===== src/rtl/custom_gate_sweeper.sv =====
// custom_gate_sweeper
//   Stimulus/checker stage for a custom_gate cell (F = !C && (!A || B)).
//   On START it walks {A,B,C} through 000..111, holding each vector for
//   HOLD_CYCLES clocks. On the last hold cycle it samples F and compares it
//   with EXP_TABLE. It reports a per-vector mismatch mask, a mismatch count
//   and a pass flag. All outputs come straight from flops.
module custom_gate_sweeper #(
   parameter int         HOLD_CYCLES = 2,      // >= 1; F sampled on the last hold cycle
   parameter logic [7:0] EXP_TABLE   = 8'h45   // bit i = expected F for {A,B,C} == i
) (
   input  logic       CLK,
   input  logic       RST_N,
   input  logic       START,
   input  logic       ABORT,
   input  logic       F,
   output logic       A,
   output logic       B,
   output logic       C,
   output logic       BUSY,
   output logic       DONE,
   output logic       PASS,
   output logic [7:0] FAIL_MASK,
   output logic [3:0] ERR_CNT
);

   // The hold counter only has to count 0..HOLD_CYCLES-1.
   localparam int            HW        = (HOLD_CYCLES > 1) ? $clog2(HOLD_CYCLES) : 1;
   localparam logic [HW-1:0] HOLD_LAST = HW'(HOLD_CYCLES - 1);

   typedef enum logic [1:0] {
      IDLE   = 2'd0,
      DRIVE  = 2'd1,
      REPORT = 2'd2
   } state_e;

   state_e        state_q, state_d;
   logic [2:0]    idx_q, idx_d;
   logic [HW-1:0] hold_q, hold_d;
   logic [2:0]    abc_q, abc_d;
   logic          busy_q, busy_d;
   logic          done_q, done_d;
   logic          pass_q, pass_d;
   logic [7:0]    fail_mask_q, fail_mask_d;
   logic [3:0]    err_cnt_q, err_cnt_d;
   logic          mismatch;

   // State register and all registered outputs.
   // NOTE: sequential state uses non-blocking (<=) so every flop samples
   // pre-edge values; blocking here would create order-dependent races.
   always_ff @(posedge CLK or negedge RST_N) begin
      if (!RST_N) begin
         state_q     <= IDLE;
         idx_q       <= '0;
         hold_q      <= '0;
         abc_q       <= '0;
         busy_q      <= 1'b0;
         done_q      <= 1'b0;
         pass_q      <= 1'b0;
         fail_mask_q <= '0;
         err_cnt_q   <= '0;
      end else begin
         state_q     <= state_d;
         idx_q       <= idx_d;
         hold_q      <= hold_d;
         abc_q       <= abc_d;
         busy_q      <= busy_d;
         done_q      <= done_d;
         pass_q      <= pass_d;
         fail_mask_q <= fail_mask_d;
         err_cnt_q   <= err_cnt_d;
      end
   end

   // Next-state and next-output logic for the sweep sequencer.
   // NOTE: every signal gets a default before the case statement; a path
   // that leaves one unassigned would infer a latch.
   always_comb begin
      state_d     = state_q;
      idx_d       = idx_q;
      hold_d      = hold_q;
      abc_d       = abc_q;
      busy_d      = busy_q;
      done_d      = 1'b0;
      pass_d      = pass_q;
      fail_mask_d = fail_mask_q;
      err_cnt_d   = err_cnt_q;
      mismatch    = (F != EXP_TABLE[idx_q]);

      unique case (state_q)
         IDLE: begin
            // START has priority over a simultaneous ABORT simply because
            // ABORT is not looked at here.
            if (START) begin
               state_d     = DRIVE;
               idx_d       = '0;
               hold_d      = '0;
               abc_d       = '0;
               busy_d      = 1'b1;
               pass_d      = 1'b0;
               fail_mask_d = '0;
               err_cnt_d   = '0;
            end
         end

         DRIVE: begin
            if (ABORT) begin
               // Drop the sample due on this edge and keep partial results.
               state_d = IDLE;
               busy_d  = 1'b0;
               abc_d   = '0;
               pass_d  = 1'b0;
            end else if (hold_q == HOLD_LAST) begin
               if (mismatch) begin
                  fail_mask_d[idx_q] = 1'b1;
                  err_cnt_d          = err_cnt_q + 4'd1;
               end
               if (idx_q == 3'd7) begin
                  // PASS includes the sample just taken on this edge.
                  state_d = REPORT;
                  busy_d  = 1'b0;
                  done_d  = 1'b1;
                  abc_d   = '0;
                  pass_d  = (err_cnt_d == 4'd0);
               end else begin
                  idx_d  = idx_q + 3'd1;
                  abc_d  = idx_q + 3'd1;
                  hold_d = '0;
               end
            end else begin
               hold_d = hold_q + 1'b1;
            end
         end

         REPORT: begin
            state_d = IDLE;
         end

         default: begin
            state_d = IDLE;
         end
      endcase
   end

   assign A         = abc_q[2];
   assign B         = abc_q[1];
   assign C         = abc_q[0];
   assign BUSY      = busy_q;
   assign DONE      = done_q;
   assign PASS      = pass_q;
   assign FAIL_MASK = fail_mask_q;
   assign ERR_CNT   = err_cnt_q;

endmodule


===== config.mk =====
export PLATFORM = ihp-sg13g2
export DESIGN_NAME = custom_gate_sweeper
export DESIGN_NICKNAME = d
export VERILOG_FILES = /design/src/rtl/custom_gate_sweeper.sv
export SDC_FILE = /design/constraint.sdc
export NUM_CORES = 1
export LEC_CHECK = 0
export BUFFER_PORTS_ARGS = -buffer_cell sg13g2_buf_2
export CORE_AREA = 20 20 87 90
export CTS_BUF_LIST = sg13g2_buf_2
export DETAILED_ROUTE_END_ITERATION = 6
export DIE_AREA = 0 0 107 110
export PLACE_DENSITY = 0.78
export SYNTH_ARGS = -nofsm -noshare
export SYNTH_HDL_FRONTEND = slang
export SYNTH_SLANG_ARGS = --single-unit

===== constraint.sdc =====
create_clock -name CLK -period 1.75 [get_ports CLK]
set_clock_uncertainty 0.15 [all_clocks]
set_input_delay 0 -clock CLK [delete_from_list [all_inputs] [get_ports CLK]]
set_output_delay 0 -clock CLK [all_outputs]
set_load 0.03 [all_outputs]

# After elaboration in Yosys (flattened, before gate mapping)
# Memories as Yosys holds them, arrays and structs flattened.
# Index checks and enable logic that the tools add are counted.
# word_totals
n_memories	1
register_bits	24
inputBits	5
rom_bits	8
out_inout_bits	18
elab_cells	84
# classes
eq_ne	10
n_mux	47
add_sub_neg	3
magnitude_cmp	2
reduce_logical	11
bitwise	1
# memory_table
name	depth	word_bits	read_ports	rd_clocked_by_memory_dff	wr	line_no	rtl
(no name shown)	8	1	1	0	0	87	mismatch = (F != EXP_TABLE[idx_q]);
# ops
operator	n
two-way mux 8 bit	4
two-way mux 4 bit	7
two-way mux 3 bit	7
two-way mux 1 bit	16
case mux 8 bit (2 select lines)	1
case mux 3 bit (2 select lines)	2
!= test 2 bit, second input constant	5
AND reduction 5 bit	2
AND reduction 3 bit	3
two-way mux 2 bit	4
bitwise OR 8 bit	1
case mux 4 bit (2 select lines)	1
AND reduction 4 bit	2
!= test 3 bit, second input constant	2
case mux 1 bit (2 select lines)	3
adder 4 x 1 -> 4 bit, second input constant	1
zero test 4 bit	1
less-than comparator 3 x 4 -> 1 bit, second input constant	1
case mux 2 bit (2 select lines)	1
adder 3 x 1 -> 3 bit, second input constant	1
demux 1 bit (select 3 bit)	1
== test 3 bit, second input constant	1
greater-or-equal comparator 3 x 1 -> 1 bit, second input constant	1
== test 2 x 1 -> 1 bit, second input constant	1
other kinds (5)	5

# Depth between registers and ports, before layout
# Gate-level depths: netlist of the first run.
# logic_depth
ltp_word	12
depth_mapped	7
depth_no_buf	5

# Worst setup path after synthesis of the first run
# No wires, ideal clock.
# synth_path
path_kind	flip-flop to flip-flop
from	register idx_q[2]
to	register err_cnt_q[3], in the netlist ERR_CNT[3]
synth_period_minus_slack_ns	1.250
setup_ns	0.118
n_path_buf	0
arrival_time_ns	0.982
t_required_ns	1.482
stages_incl_launch_ff	6
slack_ns	0.500
cell_sequence	dfrbpq_1 -> inv_8 -> o21ai_1 -> xnor2_1 -> nand4_1 -> mux2_1
# synth_between
elab_chain_cells	10
# synth_rtl
item	line_no	rtl
start: declaration	37	logic [2:0] idx_q, idx_d;
start signal: assignment	63	idx_q <= idx_d;
memory (8 x 1 bit)	--	
two-way mux 1 bit (not written as such)	87	
!= test 1 bit	87	
two-way mux 4 bit	113	if (mismatch) begin
two-way mux 4 bit	112	end else if (hold_q == HOLD_LAST) begin
two-way mux 4 bit	106	if (ABORT) begin
two-way mux 4 bit	89	unique case (state_q)
two-way mux 4 bit	112	
two-way mux 4 bit	106	
case mux 4 bit (2 select lines)	89	
end signal: assignment	70	err_cnt_q <= err_cnt_d;
end: declaration	44	logic [3:0] err_cnt_q, err_cnt_d;
# No other way between the ends. The select of a mux whose other input is x is not followed.
# A chain may end at the register's enable or synchronous reset.

# Worst setup path in the final report of the first run
# Same ends and word-level chain as after synthesis.

==> flow_metrics.env, run 1 <==
export IMPL_outcome="finished clean"
export IMPL_rr_startpoint="idx_q[2]"
export IMPL_cp_end_kind="flip-flop"
export IMPL_peakVddDrop_v=0.002931
export IMPL_crit_fanout=7
export IMPL_start_util_pct=50.02
export IMPL_drive_gt1_share_pct=17.79
export IMPL_syn_avg_cell_area_um2=16.75
export IMPL_fin_crit_sh_pct=80.05
export IMPL_setup_viol=0
export IMPL_route_metal3_wl_mm=1.564
export IMPL_rr_endpoint="ERR_CNT[3]"
export IMPL_rows=17
export IMPL_cts_inserted_buffers=5
export IMPL_overflow=0
export IMPL_grt_total_usage_pct=4.627
export IMPL_ant_nets=0
export IMPL_via_per_inst=5.975
export IMPL_metal4_length_um=84
export IMPL_top_level_ports=23
export IMPL_routed_wl_mm=3.733
export IMPL_path_cells="inv_8 -> o21ai_1 -> xnor2_1 -> buf_1 -> nand4_1 -> mux2_1"
export IMPL_hold_violations=0
export IMPL_drv_slew=0
export IMPL_powerDensity_mw_per_mm2=551.8
export IMPL_max_freq_mhz=713.9
export IMPL_firstDrtPassIters=4
export IMPL_max_cap_violations=0
export IMPL_grt_setup_unrepaired="false"
export IMPL_htreeDepth=2
export IMPL_dieArea_mm2=0.01177
export IMPL_cts_buffer_depth=2
export IMPL_syn_inst=128
export IMPL_setup_tns_ns=0
export IMPL_syn2layout_area_growth_pct=14.97
export IMPL_die_width_um=107
export IMPL_well_tap_count=0
export IMPL_cts_sinks=24
export IMPL_most_common_layout_cells="27 x buf_2, 24 x dfrbpq_1, 20 x nor2_1"
export IMPL_worst_slack_ns=0.3492
export IMPL_ys_flop_type="dfrbpq_1"
export IMPL_drv_fanout=0
export IMPL_critPathMaxStageDelay_ns=0.32
export IMPL_dp_hpwl_mm=2.979
export IMPL_wirelength_metal2_mm=2.084
export IMPL_drtIter0Drc=26
export IMPL_multi_input_area_um2=847.3
export IMPL_cp_buffers_inverters=2
export IMPL_wire_per_inst_um=22.90
export IMPL_grt_max_degree=9
export IMPL_synthesis_nets=133
export IMPL_leakagePower_uw=0.1234
export IMPL_drcViolationCount=0
export IMPL_reg2reg_depth=6
export IMPL_critPathLaunchType="flip-flop"
export IMPL_antenna_cells=0
export IMPL_antenna_found_initial=0
export IMPL_fp_dieH_um=110
export IMPL_synth_seq_cells=24
export IMPL_place_area_mm2=0.002355
export IMPL_yosys_cell_types_count=26
export IMPL_final_area_mm2=0.002466
export IMPL_seq_area_mm2=0.001176
export IMPL_place_ws_ns=0.3885
export IMPL_critPathRequiredTime_ns=1.68
export IMPL_period_minus_slack_ns=1.401
export IMPL_fillCellCount=248
export IMPL_worstPathArrival_ns=1.33
export IMPL_r2r_slack_ns=0.35
export IMPL_setup_worst_path_end="ERR_CNT[3]"
export IMPL_clock_tree_root_cell="buf_2"
export IMPL_layout_cells_non_filler=163
export IMPL_cp_depth=6
export IMPL_slew_headroom_pct=91.44
export IMPL_startpoint="idx_q[2]"
export IMPL_cp_slowest_cell="dfrbpq_1"
export IMPL_io_buffers=22
export IMPL_fin_nets=170
export IMPL_path_clk_slew_ns=0.06
export IMPL_hp_start="FAIL_MASK[6]"
export IMPL_grt_pass1_wl_mm=5.940
export IMPL_gp_congestion=0.4923
export IMPL_yosysSeqAreaShare_pct=54.82
export IMPL_cp_top_family="flip-flops"
export IMPL_insertion_delay_ns=0.19
export IMPL_cts_tree="built"
export IMPL_grt_pass1_vias=997
export IMPL_coreArea_mm2=0.004287
export IMPL_synth_cell_area_mm2=0.002145
export IMPL_hold_class="flip-flop to flip-flop"
export IMPL_layout_commonest_cell="buf_2"
export IMPL_ys_warn_count=1
export IMPL_fin_util_pct=57.51
export IMPL_vias=974
export IMPL_placedCellCount=154
export IMPL_worstMarginPinSlew_ns=0.2147
export IMPL_path_class="flip-flop to flip-flop"
repair_timing:
action	in CTS	in global routing
resized for setup	0	0
setup buffers	0	0
setup endpoints to repair	0	0
endpoints found under the hold margin	10	0
hold buffers	4	0
Yosys cell counts (2+ instances only):
cell type / count / area share, %
buf_1: 3 / 1.0
nand2_1: 5 / 1.7
nor4_1: 2 / 1.0
a21o_1: 5 / 3.0
mux2_1: 2 / 1.7
dfrbpq_1: 24 / 55
a21oi_1: 12 / 5.1
and2_1: 5 / 2.1
or2_1: 3 / 1.3
nand3_1: 5 / 2.1
o21ai_1: 9 / 3.8
xnor2_1: 2 / 1.4
inv_1: 9 / 2.3
nor3_1: 3 / 1.3
a22oi_1: 2 / 1.0
nand4_1: 3 / 1.5
nand2b_1: 3 / 1.3
nor2b_1: 4 / 1.7
nor2_1: 20 / 6.8
registers in the layout, indices dropped and copies added, names as in the netlist:
register and flops:
FAIL_MASK 8, ERR_CNT 4, PASS 1, abc_q 3
hold_q 1, idx_q 3, state_q 2, DONE 1
BUSY 1
where the power goes:
part | internal (uW) | switching [uW]
clock network | 57.2 | 103
registers | 838 | 51.7
logic | 128 | 182
total | 1020 | 337
final cells by class:
cell class                      count  share of cell area, %
Sequential cell                    24                  47.68
Inverter                           10                  2.723
Clock buffer                        5                  1.840
Multi-Input combinational cell     89                  34.36
Timing Repair Buffer               35                  13.39
through the flow:
stage               hold WS (ns)  total power (uW)
CTS                       0.1436              1366
global placement         0.03389              1197
finish                    0.1391              1361
global route              0.1642              1422
floorplan               -0.05299              1125
detailed placement       0.03686              1208
per-layer routing:
metal | up-vias | GRT usage, % | part of all wire, %
Metal5 | - | 0 | 0
Metal4 | 0 | 0 | 2.3
Metal3 | 14 | 7.006 | 42
Metal2 | 441 | 12.00 | 56
Metal1 | 519 | - | -
worst min path at each step:
stage,endpoint,cells past startpoint,slack [ns]
finish,FAIL_MASK[6],2,0.14
global route,FAIL_MASK[0],2,0.16
CTS,PASS,2,0.14
detailed placement,FAIL_MASK[3],1,0.04
global placement,FAIL_MASK[1],1,0.03
floorplan,BUSY,0,-0.05
worst reg2reg max path: stages, from the launching register on:
cell and delay (ns):
dfrbpq_1 0.32, inv_8 0.05, o21ai_1 0.10, xnor2_1 0.19
buf_1 0.17, nand4_1 0.15, mux2_1 0.16
kinds of logic after synthesis:
kind of cell	count (synthesis)	synth area share, %
buffers and inverters	15	5.669
XOR/XNOR	3	2.031
flip-flops	24	54.82
AO/OA/AOI/OAI	28	12.86
AND/OR/NAND/NOR	55	22.00
multiplexers	3	2.623
Power figures use the tool's default switching activity.
==> inputs of run 2 (changes only) <==
==> constraint.sdc (replaced) <==
create_clock -name CLK -period 1.45 [get_ports CLK]
set_clock_uncertainty 0.15 [all_clocks]
set_input_delay 0 -clock CLK [delete_from_list [all_inputs] [get_ports CLK]]
set_output_delay 0 -clock CLK [all_outputs]
set_load 0.03 [all_outputs]
==> run 2 against run 1 <==
Compared with the run above: worst hold slack better by 0.0084 ns; die area unchanged; largest power group unchanged; fmax up 5.8%; utilization up 0.89 points.
==> flow_metrics.env, run 2 (synthesized netlist as in run 1, its figures left out) <==
export IMPL_clock_tree_root_cell="buf_2"
export IMPL_htreeDepth=2
export IMPL_place_area_mm2=0.002366
export IMPL_die_width_um=107
export IMPL_well_tap_count=0
export IMPL_largest_reg_flops=8
export IMPL_setup_tns_ns=0
export IMPL_fin_crit_sh_pct=91.34
export IMPL_grt_pass1_wl_mm=6.249
export IMPL_rr_endpoint="FAIL_MASK[6]"
export IMPL_antenna_cells=0
export IMPL_period_minus_slack_ns=1.324
export IMPL_coreArea_mm2=0.004287
export IMPL_routed_wl_mm=3.907
export IMPL_cp_end_kind="flip-flop"
export IMPL_switchingPower_uw=424.5
export IMPL_hold_path_depth=2
export IMPL_hold_class="flip-flop to flip-flop"
export IMPL_max_freq_mhz=755.1
export IMPL_whs_endpoint="FAIL_MASK[6]"
export IMPL_path_clk_slew_ns=0.07
export IMPL_seq_power_share_pct=63.5
export IMPL_netSwitchingFraction_pct=25.34
export IMPL_cp_slowest_cell="dfrbpq_1"
export IMPL_cts_inserted_buffers=5
export IMPL_final_area_mm2=0.002504
export IMPL_use_metal2_pct=12.20
export IMPL_hold_violations=0
export IMPL_fp_dieH_um=110
export IMPL_grtUsagemetal3_pct=7.866
export IMPL_max_cap_violations=0
export IMPL_start_util_pct=50.02
export IMPL_worstMarginPinSlew_ns=0.2311
export IMPL_rows=17
export IMPL_cts_buffer_depth=2
export IMPL_drv_slew=0
export IMPL_wire_per_inst_um=23.40
export IMPL_grt_max_degree=9
export IMPL_drive_gt1_share_pct=19.76
export IMPL_critPathMaxStageDelay_ns=0.24
export IMPL_cts_tree="built"
export IMPL_firstDrtPassIters=4
export IMPL_overflow=0
export IMPL_powerDensity_mw_per_mm2=669.2
export IMPL_layout_commonest_cell="buf_2"
export IMPL_dp_hpwl_mm=3.065
export IMPL_grt_total_usage_pct=4.912
export IMPL_top_level_ports=23
export IMPL_vias=1004
export IMPL_slew_headroom_pct=90.78
export IMPL_via_per_inst=6.012
export IMPL_drtIter0Drc=69
export IMPL_critPathRequiredTime_ns=1.38
export IMPL_worstPathArrival_ns=1.25
export IMPL_reg2reg_depth=6
export IMPL_p_int_uw=1251
export IMPL_hp_start="FAIL_MASK[6]"
export IMPL_leakagePower_uw=0.1229
export IMPL_holdWs_ns=0.1475
export IMPL_ant_nets=0
export IMPL_gp_congestion=0.4945
export IMPL_drcViolationCount=0
export IMPL_setup_viol=0
export IMPL_drv_fanout=0
export IMPL_io_buffers=22
export IMPL_clock_power_share_pct=12.1
export IMPL_path_cells="nand2b_1 -> buf_2 -> nor3_1 -> and2_1 -> a21oi_1 -> nor2_1"
export IMPL_peakVddDrop_v=0.002869
export IMPL_syn2layout_area_growth_pct=16.75
export IMPL_antenna_found_initial=0
export IMPL_layout_cells_non_filler=167
export IMPL_busiest_layer="Metal2"
export IMPL_outcome="finished clean"
export IMPL_r2r_slack_ns=0.13
export IMPL_rr_startpoint="state_q[0]"
export IMPL_placedCellCount=155
export IMPL_metal4_usage_pct=0
export IMPL_cts_sinks=24
export IMPL_dieArea_mm2=0.01177
export IMPL_most_common_layout_cells="30 x buf_2, 24 x dfrbpq_1, 19 x nor2_1"
export IMPL_fin_nets=174
export IMPL_crit_fanout=6
export IMPL_grt_setup_unrepaired="false"
export IMPL_critPathLaunchType="flip-flop"
export IMPL_insertion_delay_ns=0.20
export IMPL_path_class="flip-flop to flip-flop"
export IMPL_comb_power_share_pct=24.5
export IMPL_grt_pass1_vias=1023
-- run 2: cell types whose count changed in the layout (fill, tap and decap cells not counted), sizes merged --
cell / change
buf: +4
-- run 2: power groups by stage --
stage                     Combinational (uW)  Clock, uW  Sequential, uW
after CTS                                391        206            1070
after detailed placement                 383          0            1080
after global routing                     450        228            1070
final                                    410        202            1060
after global placement                   377          0            1080
after floorplan                          229          0            1130
-- run 2: worst max-delay path by stage --
stage | from | end | cells past startpoint
2_1_floorplan | idx_q[2] | ERR_CNT[3] | 5
3_3_place_gp | idx_q[2] | ERR_CNT[2] | 6
3_5_place_dp | idx_q[2] | ERR_CNT[2] | 6
4_1_cts | idx_q[2] | ERR_CNT[2] | 6
5_1_grt | state_q[0] | FAIL_MASK[6] | 6
6_report | state_q[0] | FAIL_MASK[6] | 6
-- run 2: worst max-delay path: cells and delay by family, from the launching register on --
kind	cells	cell delay (ns)
AOI/OAI and AO/OA	1	0.07
buffers and inverters	1	0.16
DFF	1	0.24
and+or+nand+nor	4	0.58
-- run 2: repair_timing --
action | in CTS | in global routing
hold buffers | 4 | 0
endpoints found under the hold margin | 16 | 0
endpoints found under the setup margin | 0 | 2
resized for setup | 0 | 1
setup buffers | 0 | 3
-- run 2: area by class of cell --
type                       instances  area, um^2
clock buffer                       5       45.36
fill                             234        1784
inverter                          10       67.13
multi-input combinational         89       851.0
sequential                        24        1176
timing repair buffer              39       364.7
-- run 2: per-layer routing --
| layer | wire, um | part of all wire (%) | vias to the layer above |
|---|---|---|---|
| Metal5 | 0 | 0 | - |
| Metal4 | 95 | 2.4 | 0 |
| Metal3 | 1655 | 42 | 26 |
| Metal2 | 2156 | 55 | 449 |
| Metal1 | - | - | 529 |
-- run 2: stage by stage --
step	setup slack, ns	power (uW)	util, %
6_report	0.1256	1675	58.40
5_1_grt	0.02977	1750	58.40
4_1_cts	0.08685	1662	57.77
3_5_place_dp	0.1143	1467	55.18
3_3_place_gp	0.1626	1454	55.18
2_1_floorplan	0.2001	1357	-
